### config.mk
export PLATFORM = asap7
export DESIGN_NAME = mux_scan
export DESIGN_NICKNAME = d
export VERILOG_FILES = /design/src/rtl/mux_pkg.sv /design/src/rtl/dwell_counter.sv /design/src/rtl/mux_scan.sv
export SDC_FILE = /design/constraint.sdc
export NUM_CORES = 1
export LEC_CHECK = 0
export BUFFER_PORTS_ARGS = -buffer_cell BUFx2_ASAP7_75t_R
export CORE_AREA = 1 1 5.1 5.3
export CORNER = TC
export CTS_BUF_LIST = BUFx8_ASAP7_75t_R
export DETAILED_ROUTE_END_ITERATION = 8
export DIE_AREA = 0 0 6.1 6.3
export SLEW_MARGIN = 20
export SYNTH_ARGS = -nofsm -noshare
export SYNTH_HDL_FRONTEND = slang
export SYNTH_SLANG_ARGS = --single-unit
### constraint.sdc
# times in ps, capacitances in fF
create_clock -name clk -period 480 [get_ports clk]
set_clock_uncertainty 5 [all_clocks]
set_input_delay 48 -clock clk [delete_from_list [all_inputs] [get_ports clk]]
set_output_delay 48 -clock clk [all_outputs]
set_load 0.5 [all_outputs]
### src/rtl/mux_pkg.sv
// Shared constants and helpers for the scanning channel multiplexer.
package mux_pkg;

    localparam logic MODE_MANUAL = 1'b0;
    localparam logic MODE_SCAN   = 1'b1;

    // Ceiling log2; returns 0 for n <= 1, so callers clamp to a minimum width of 1.
    function automatic int clog2(input int n);
        int r;
        r = 0;
        while ((1 << r) < n) begin
            r = r + 1;
        end
        return r;
    endfunction

endpackage

### src/rtl/dwell_counter.sv
// Dwell timer: counts enabled cycles 0..DWELL-1 and flags the last one.
// Latency: tc is combinational from en and the registered count.
// Backpressure: none; en stalls the count, clr returns it to zero.
module dwell_counter
    import mux_pkg::*;
#(
    parameter int DWELL = 4,
    localparam int CW = (clog2(DWELL) > 1) ? clog2(DWELL) : 1
) (
    input  logic clk,
    input  logic reset,
    input  logic clr,
    input  logic en,
    output logic tc
);

    localparam logic [CW-1:0] CNT_LAST = CW'(DWELL - 1);

    logic [CW-1:0] cnt;

    assign tc = en && (cnt == CNT_LAST);

    always_ff @(posedge clk) begin
        if (reset || clr) begin
            cnt <= '0;
        end else if (en) begin
            cnt <= (cnt == CNT_LAST) ? '0 : cnt + 1'b1;
        end
    end

endmodule

### src/rtl/mux_scan.sv
// Registered N-channel mux with manual select or timed auto-scan, hold and wrap pulse.
// Latency: 1 cycle from data_in/sel/mode to out, cur_sel and wrap.
// Backpressure: none; data_in is sampled every edge, hold only freezes the scan position.
module mux_scan
    import mux_pkg::*;
#(
    parameter int WIDTH    = 1,
    parameter int CHANNELS = 4,
    parameter int DWELL    = 4,
    localparam int SELW    = (clog2(CHANNELS) > 1) ? clog2(CHANNELS) : 1
) (
    input  logic                      clk,
    input  logic                      reset,
    input  logic [CHANNELS*WIDTH-1:0] data_in,
    input  logic [SELW-1:0]           sel,
    input  logic                      mode,
    input  logic                      hold,
    output logic [WIDTH-1:0]          out,
    output logic [SELW-1:0]           cur_sel,
    output logic                      wrap
);

    // One extra bit so the channel count itself is representable when CHANNELS = 2**SELW.
    localparam logic [SELW:0]   CH_NUM  = (SELW + 1)'(CHANNELS);
    localparam logic [SELW-1:0] CH_LAST = SELW'(CHANNELS - 1);

    logic [SELW-1:0]  ch;
    logic [SELW-1:0]  ch_d;
    logic [WIDTH-1:0] out_d;
    logic             wrap_d;
    logic             scan_en;
    logic             tc;

    assign scan_en = (mode == MODE_SCAN) && !hold;

    dwell_counter #(
        .DWELL(DWELL)
    ) u_dwell (
        .clk   (clk),
        .reset (reset),
        .clr   (mode == MODE_MANUAL),
        .en    (scan_en),
        .tc    (tc)
    );

    always_comb begin
        ch_d   = ch;
        wrap_d = 1'b0;
        if (mode == MODE_MANUAL) begin
            if ({1'b0, sel} < CH_NUM) begin
                ch_d = sel;
            end
        end else if (tc) begin
            if (ch == CH_LAST) begin
                ch_d   = '0;
                wrap_d = 1'b1;
            end else begin
                ch_d = ch + 1'b1;
            end
        end
    end

    always_comb begin
        out_d = '0;
        for (int i = 0; i < CHANNELS; i++) begin
            if (ch_d == SELW'(i)) begin
                out_d = data_in[i*WIDTH +: WIDTH];
            end
        end
    end

    always_ff @(posedge clk) begin
        if (reset) begin
            ch   <= '0;
            out  <= '0;
            wrap <= 1'b0;
        end else begin
            ch   <= ch_d;
            out  <= out_d;
            wrap <= wrap_d;
        end
    end

    assign cur_sel = ch;

endmodule
; ---- Yosys cells after proc, flatten, opt, wreduce, memory -nomap -nowiden
; Index checks and enable logic that the tools add are counted.
[classes]
n_reduce_logical = 6
muxes = 9
n_eq_ne = 5
n_addsub = 2
n_bitwise = 2
[op_table]
columns = op, n
row1 = equality test 2 bit (second input constant), 4
row2 = two-way mux 2 bit, 4
row3 = two-way mux 1 bit, 5
row4 = adder 2 x 1 -> 2 bit (second input constant), 2
row5 = OR reduction 3 bit, 1
row6 = equality test 2 x 1 -> 1 bit (second input constant), 1
row7 = logical AND 1 bit, 2
row8 = logical NOT 2 bit, 1
row9 = inverter 1 bit, 2
row10 = logical NOT 1 bit, 1
row11 = logical OR 1 bit, 1
[word_totals]
inputBits = 10
reg_bits = 6

; ---- Logic depth before layout (Yosys ltp)
; Gate-level depths: netlist (run 1).
[logic_depth]
word_depth = 10
ltp_mapped = 5

; ---- Modules after synthesis
; A second synthesis (run 1) with hierarchy kept.
[unflattened]
cells_unflattened = 44
area_unflattened_um2 = 5.336
[by_module_without_submodules]
columns = module, area_per_inst_um2, cells_each, n_inst
row1 = mux_scan, 3.601, 32, 1
row2 = dwell_counter, 1.735, 12, 1

; ---- Worst setup path before layout (run 1)
; OpenSTA, ideal clock, no wires.
[synth_path]
path_type = reg2reg
startpoint = register u_dwell.cnt[0]
endpoint = register out
stages_incl_launch_ff = 6
path_buffers = 0
setup_time_ps = 5.8
t_required_ps = 469.2
arrival_time_ps = 208.7
path_slack_ps = 260.6
synth_period_minus_slack_ps = 219.4
cell_sequence = DFFHQNx1 OR4x2 XNOR2x1 OA21x2 AND2x2 AO22x2
[synth_via]
elab_chain_len = 9
word_cells_on_any_way = 12
classes_between = eq/ne (4) / mux (6) / reduce/logical (2)
[synth_lines]
columns = item, line
row1 = from (decl), dwell_counter.sv:19  ; logic [CW-1:0] cnt;
row2 = from (signal assigned), dwell_counter.sv:27  ; cnt <= (cnt == CNT_LAST) ? '0 : cnt + 1'b1;
row3 = equality test 2 bit (*), dwell_counter.sv:21  ; assign tc = en && (cnt == CNT_LAST);
row4 = logical AND 1 bit (*), dwell_counter.sv:21
row5 = two-way mux 2 bit (*), mux_scan.sv:53  ; end else if (tc) begin
row6 = two-way mux 2 bit (*), mux_scan.sv:49  ; if (mode == MODE_MANUAL) begin
row7 = logical NOT 2 bit, mux_scan.sv:66  ; if (ch_d == SELW'(i)) begin
row8 = two-way mux 1 bit (3 in series), mux_scan.sv:66
row9 = two-way mux 1 bit (*), mux_scan.sv:66
row10 = to (signal assigned), mux_scan.sv:79  ; out <= out_d;
row11 = to (decl), mux_scan.sv:18  ; output logic [WIDTH-1:0] out,
; Every way passes the cells marked *; elsewhere a longest branch is shown, timed or not.
; A chain may end at the register's enable or synchronous reset.

; ---- Worst setup path in the final report (run 1)
; Ends and elaborated chain as after synthesis.

==> summary.txt, run 1 <==
Largest net degree at the start of global routing: 6
Clk buf depth: 2
Area Growth Syn to Fin: 49.52%
M3 WL post-DR: 27 um
Starting Density: 28.89%
Root buffer cell: BUFx8
First-pass GRT wire length: 126 um
CP max-delay cell: DFFHQNx1
Critical Path RT: 512 ps
# DRC: 0
Syn avg cell area: 0.1316 um2
Fin. Hold Viols: 0
Setup TNS: 0 ps
Die width: 6.100 um
Slowest Stage Delay on Critical Path: 64 ps
Period utilization: 46.91%
Slew HR: 85.70%
Area of placed instances: 6.561 um2
WL per Instance: 0.9146 um
Remaining antenna violation count after routing: 0
Critical Path Start Type: flop
P_sw: 9.044 uW
Detailed Route WL: 75 um
Worst Tran Pin Value: 45.78 ps
Core ar.: 16.40 um2
PD cells: 7026 nW/um2
Post-layout instance area: 7.086 um2
DP HPWL: 63.20 um
CP endpoint kind: flop
Routability cong.: 0.4573
Buffers & Inverters on Critical Path: 0
Lkg Pwr: 0.005534 uW
Std-Cell Rows: 15
Sequential share of the synthesized area: 36.92%
Yosys cell types: 17
Worst VDD drop: 0.001500 V
CTS clock-pin slew for the worst setup and hold paths: 9 ps
CP Max Fanout: 4
Max Freq: 4441 MHz
Area of the mapped netlist: 4.739 um2
Final setup margin: 254.8 ps
Clock share of power: 53.8%
Mapped Cells: 36
Final setup fails: 0
M4 wire len: 12 um
WL M2: 27 um
H-tree lvl count: 1
Pre-CTS setup slack: 250.0 ps
Hold_buf cts: 0
Status: finished, final reports clean
Async S/R FF share, synth: 0%
Switching Fraction: 18.17%
Pins Over Slew Limit: 0
TritonCTS Buffers: 3
Total congestion overflow: 0
CTS tree: done
FF+latch count, synth: 6
Port bufs: 13
Worst-path cell chain: OR4x2 -> XNOR2x1 -> OA21x2 -> AND2x2 -> AO22x2
# placed instances: 79
Main flop type after synthesis: DFFHQNx1
Max cap viols: 0
Vias per cell: 3.939
Share of layout cells above drive strength 1: 53.85%
CTS Sinks: 6
Tot GR Track Use: 2.904%
DIE HEIGHT: 6.300 um
CP delay by family, top: simple AND/OR/NAND/NOR gates
Syn_nets: 46
Pint: 40.74 uW
Antenna Cells: 0
Die Area: 38.43 um2
CP Class: reg -> reg
Sequential fraction of design power: 33.1%
DR pass1 iterations: 2
CP Launch Point: u_dwell.cnt[0]$_SDFFE_PP0P_
Synthesis Warnings: 1
RSZ-0062 raised after global routing: false
Worst Hold Class: in -> reg
Min-delay src: mode
Post-cts sizing count: 0
Worst Path Arrival: 257 ps
Final instance count without filler cells: 82
Commonest cells after routing, fill and taps aside: BUFx2, INVx1, DFFHQNx1, NOR2x1
First DRT Iteration DRCs: 6
Post CTS Setup Buffer Count: 0
Commonest non-fill, non-tap cell in the layout: BUFx2
FF-to-FF Start: u_dwell.cnt[0]$_SDFFE_PP0P_
I/O pins: 14
Total Nets Final: 64
Clk Latency, worst-skew pair: 41 ps
Comb pwr share: 13.1%
Min cycle time layout: 225.2 ps
Vias: 323
Vias in the first global route: 344
-- sequential cells by signal, summed over array words and instances, names as in the netlist --
name and flops:
u_dwell.cnt 2, out 1, wrap 1, cur_sel 2
-- layer usage --
layer | GRT usage [%] | share of wire (%)
M7 | 0 | 0
M6 | 0 | 0
M5 | 3.700 | 9.3
M4 | 2.294 | 16
M3 | 3.824 | 36
M2 | 5.118 | 36
-- per-stage QoR --
step	utilization, %	power [uW]	hold WS (ps)
6_report	43.20	49.79	21.83
5_1_grt	43.20	51.25	21.66
3_3_place_gp	40.00	23.36	64.75
3_5_place_dp	40.00	23.35	65.16
4_1_cts	43.20	50.14	21.68
2_1_floorplan	-	20.79	40.10
-- layout make-up --
class / count / area [um2]
clock buffer: 3 / 0.5249
fill: 99 / 9.317
inverter: 7 / 0.3062
multi-input combinational: 23 / 2.683
sequential: 6 / 1.750
tap: 30 / 0.8748
timing repair buffer: 13 / 0.9477
-- final timing paths --
path,endpoint,slack (ps),depth (start not counted)
worst max-delay path,out$_SDFF_PP0_,255,5
worst min-delay path,u_dwell.cnt[1]$_SDFFE_PP0P_,22,2
worst max register to register,out$_SDFF_PP0_,255,5
worst min register to register,wrap$_SDFF_PP0_,66,2
-- power by group through the flow --
| stage | Sequential (uW) | Combinational [uW] | Clock, uW |
|---|---|---|---|
| global route | 16.5 | 6.91 | 27.8 |
| global placement | 16.8 | 6.58 | 0 |
| finish | 16.5 | 6.53 | 26.8 |
| CTS | 16.5 | 6.61 | 27.1 |
| floorplan | 16.7 | 4.06 | 0 |
| detailed placement | 16.8 | 6.56 | 0 |
-- cells in the mapped netlist, types with 2 or more instances --
library cell / n / area share (%)
AND2x2: 2 / 3.7
AND3x1: 2 / 3.7
DFFHQNx1: 6 / 37
INVx1: 7 / 6.5
NOR2x1: 4 / 7.4
OA21x2: 3 / 6.5
OR4x2: 2 / 4.9
-- logic make-up (layout without fill, tap and decap cells) --
logic type / Yosys count / in the layout / share of synthesized area, %
buffers and inverters: 7 / 23 / 6.462
AOI/OAI and AO/OA: 7 / 7 / 19.69
and+or+nand+nor: 13 / 13 / 26.46
DFF: 6 / 6 / 36.92
xor gates and xnor gates: 3 / 3 / 10.46
(Power assumes the default switching activity.)
==> run 2, diff against run 1 <==
- clock period: 480 -> 235 ps (I/O delays scaled with it)
==> summary.txt, run 2 (synthesis gave the netlist of run 1 again) <==
Pre-CTS setup slack: 10.61 ps (was 250.0 ps)
Grt peak-use layer: M2 (unchanged)
DIE HEIGHT: 6.300 um (unchanged)
GR Util M4: 2.408% (was 2.294%)
Total Nets Final: 66 (was 64)
Total congestion overflow: 0 (unchanged)
Antenna Cells: 0 (unchanged)
Min cycle time layout: 225.3 ps (was 225.2 ps)
Detailed Route WL: 72 um (was 75 um)
Root buffer cell: BUFx8 (unchanged)
Post CTS Setup Buffer Count: 0 (unchanged)
Reg2Reg Setup Slack: 10 ps (was 255 ps)
CP max-delay cell: DFFHQNx1 (unchanged)
M3 Usage GRT: 3.743% (was 3.824%)
First-pass GRT wire length: 121 um (was 126 um)
Commonest non-fill, non-tap cell in the layout: BUFx2 (unchanged)
Vias in the first global route: 345 (was 344)
Routing usage on M2: 4.699% (was 5.118%)
Worst VDD drop: 0.003178 V (was 0.001500 V)
Final setup margin: 9.746 ps (was 254.8 ps)
Die Area: 38.43 um2 (unchanged)
Final setup fails: 0 (unchanged)
CP Class: reg -> reg (unchanged)
Post-cts sizing count: 0 (unchanged)
WL per Instance: 0.8571 um (was 0.9146 um)
Largest net degree at the start of global routing: 6 (unchanged)
CP Launch Point: u_dwell.cnt[0]$_SDFFE_PP0P_ (unchanged)
Fin. Hold Viols: 0 (unchanged)
Slowest Stage Delay on Critical Path: 63 ps (was 64 ps)
Vias: 333 (was 323)
Area Growth Syn to Fin: 52.60% (was 49.52%)
Area of placed instances: 6.561 um2 (unchanged)
First DRT Iteration DRCs: 4 (was 6)
P_sw: 18.39 uW (was 9.044 uW)
Worst Path Arrival: 257 ps (about the same)
Vias per cell: 3.964 (was 3.939)
# placed instances: 79 (unchanged)
Slew HR: 85.34% (was 85.70%)
Switching Fraction: 18.02% (was 18.17%)
Std-Cell Rows: 15 (unchanged)
# DRC: 0 (unchanged)
Status: finished, final reports clean (unchanged)
Routability cong.: 0.4573 (unchanged)
FF-to-FF Start: u_dwell.cnt[0]$_SDFFE_PP0P_ (unchanged)
PD cells: 14110 nW/um2 (was 7026 nW/um2)
Sequential fraction of design power: 32.9% (was 33.1%)
Pwr Total: 102.0 uW (was 49.79 uW)
Setup TNS: 0 ps (unchanged)
Worst Hold Class: in -> reg (unchanged)
CP Max Fanout: 4 (unchanged)
Max cap viols: 0 (unchanged)
H-tree lvl count: 1 (unchanged)
Remaining antenna violation count after routing: 0 (unchanged)
Die width: 6.100 um (unchanged)
Multi-input gate area: 2.683 um2 (unchanged)
Final instance count without filler cells: 84 (was 82)
Critical Path RT: 267 ps (was 512 ps)
I/O pins: 14 (unchanged)
CP endpoint kind: flop (unchanged)
Period utilization: 95.85% (was 46.91%)
Pins Over Slew Limit: 0 (unchanged)
Clk Latency, worst-skew pair: 41 ps (about the same)
Worst Tran Pin Value: 46.92 ps (was 45.78 ps)
Lkg Pwr: 0.005671 uW (was 0.005534 uW)
Critical Path Start Type: flop (unchanged)
Worst-path cell chain: OR4x2 -> XNOR2x1 -> OA21x2 -> AND2x2 -> AO22x2 (unchanged)
CTS clock-pin slew for the worst setup and hold paths: 9 ps (about the same)
Post-layout instance area: 7.232 um2 (was 7.086 um2)
Port bufs: 13 (unchanged)
Fill count: 103 (was 99)
Commonest cells after routing, fill and taps aside: BUFx2, INVx1, DFFHQNx1, NOR2x1 (unchanged)
DR pass1 iterations: 2 (unchanged)
RSZ-0062 raised after global routing: false (unchanged)
CTS tree: done (unchanged)
Register area: 1.750 um2 (unchanged)
CTS Sinks: 6 (unchanged)
Clock share of power: 53.5% (was 53.8%)
Min-delay src: reset (was mode)
Comb pwr share: 13.5% (was 13.1%)
Pint: 83.62 uW (was 40.74 uW)
TritonCTS Buffers: 3 (unchanged)
DP HPWL: 64.50 um (was 63.20 um)
Share of layout cells above drive strength 1: 55.56% (was 53.85%)
Tot GR Track Use: 2.673% (was 2.904%)
Core ar.: 16.40 um2 (unchanged)
Starting Density: 28.89% (unchanged)
Clk buf depth: 2 (unchanged)
Max Freq: 4439 MHz (was 4441 MHz)
run 2: cell count changes in the layout (fill, tap and decap cells not counted):
cell and change:
BUFx2 +2
run 2: metal layers:
layer | wire length (um) | vias up
M7 | 0 | -
M1 | - | 152
M6 | 0 | 0
M3 | 26 | 19
M5 | 7 | 0
M4 | 12 | 6
M2 | 26 | 156
run 2: critical path, delay by kind of cell, from the launching register on:
kind,cells,cell delay [ps]
and+or+nand+nor,2,76
AOI/OAI and AO/OA,2,54
xor gates and xnor gates,1,22
DFF,1,63
run 2: power by group through the flow:
| stage | sequential [uW] | combinational (uW) | clock [uW] |
|---|---|---|---|
| after detailed placement | 34.3 | 13.3 | 0 |
| after global placement | 34.3 | 13.4 | 0 |
| final | 33.6 | 13.8 | 54.6 |
| after floorplan | 34.2 | 8.29 | 0 |
| after CTS | 33.6 | 13.9 | 54.8 |
| after global routing | 33.7 | 14.5 | 56.6 |
run 2: what timing repair did:
action / CTS / global route
hold buffers: 2 / 0
endpoints found under the hold margin: 4 / 0
endpoints found under the setup margin: 0 / 0
run 2: worst paths after layout:
check,end,cells after the start
hold / removal,cur_sel[1]$_SDFF_PP0_,3
setup reg to reg,out$_SDFF_PP0_,5
setup / recovery,out$_SDFF_PP0_,5
hold reg to reg,wrap$_SDFF_PP0_,2
run 2: cell type report:
type                    instances  area share (%)
repair buffers                 15           15.12
inverters                       7           4.234
clock buffers                   3           7.258
multi-input cells              23           37.10
well taps                      30           12.10
flip-flops and latches          6           24.19
run 2: through the flow:
stage	hold WS, ps	utilization (%)
final	13.66	44.09
after global routing	13.81	44.09
after CTS	13.99	44.09
after floorplan	15.60	-
after detailed placement	40.71	40.00
after global placement	40.21	40.00
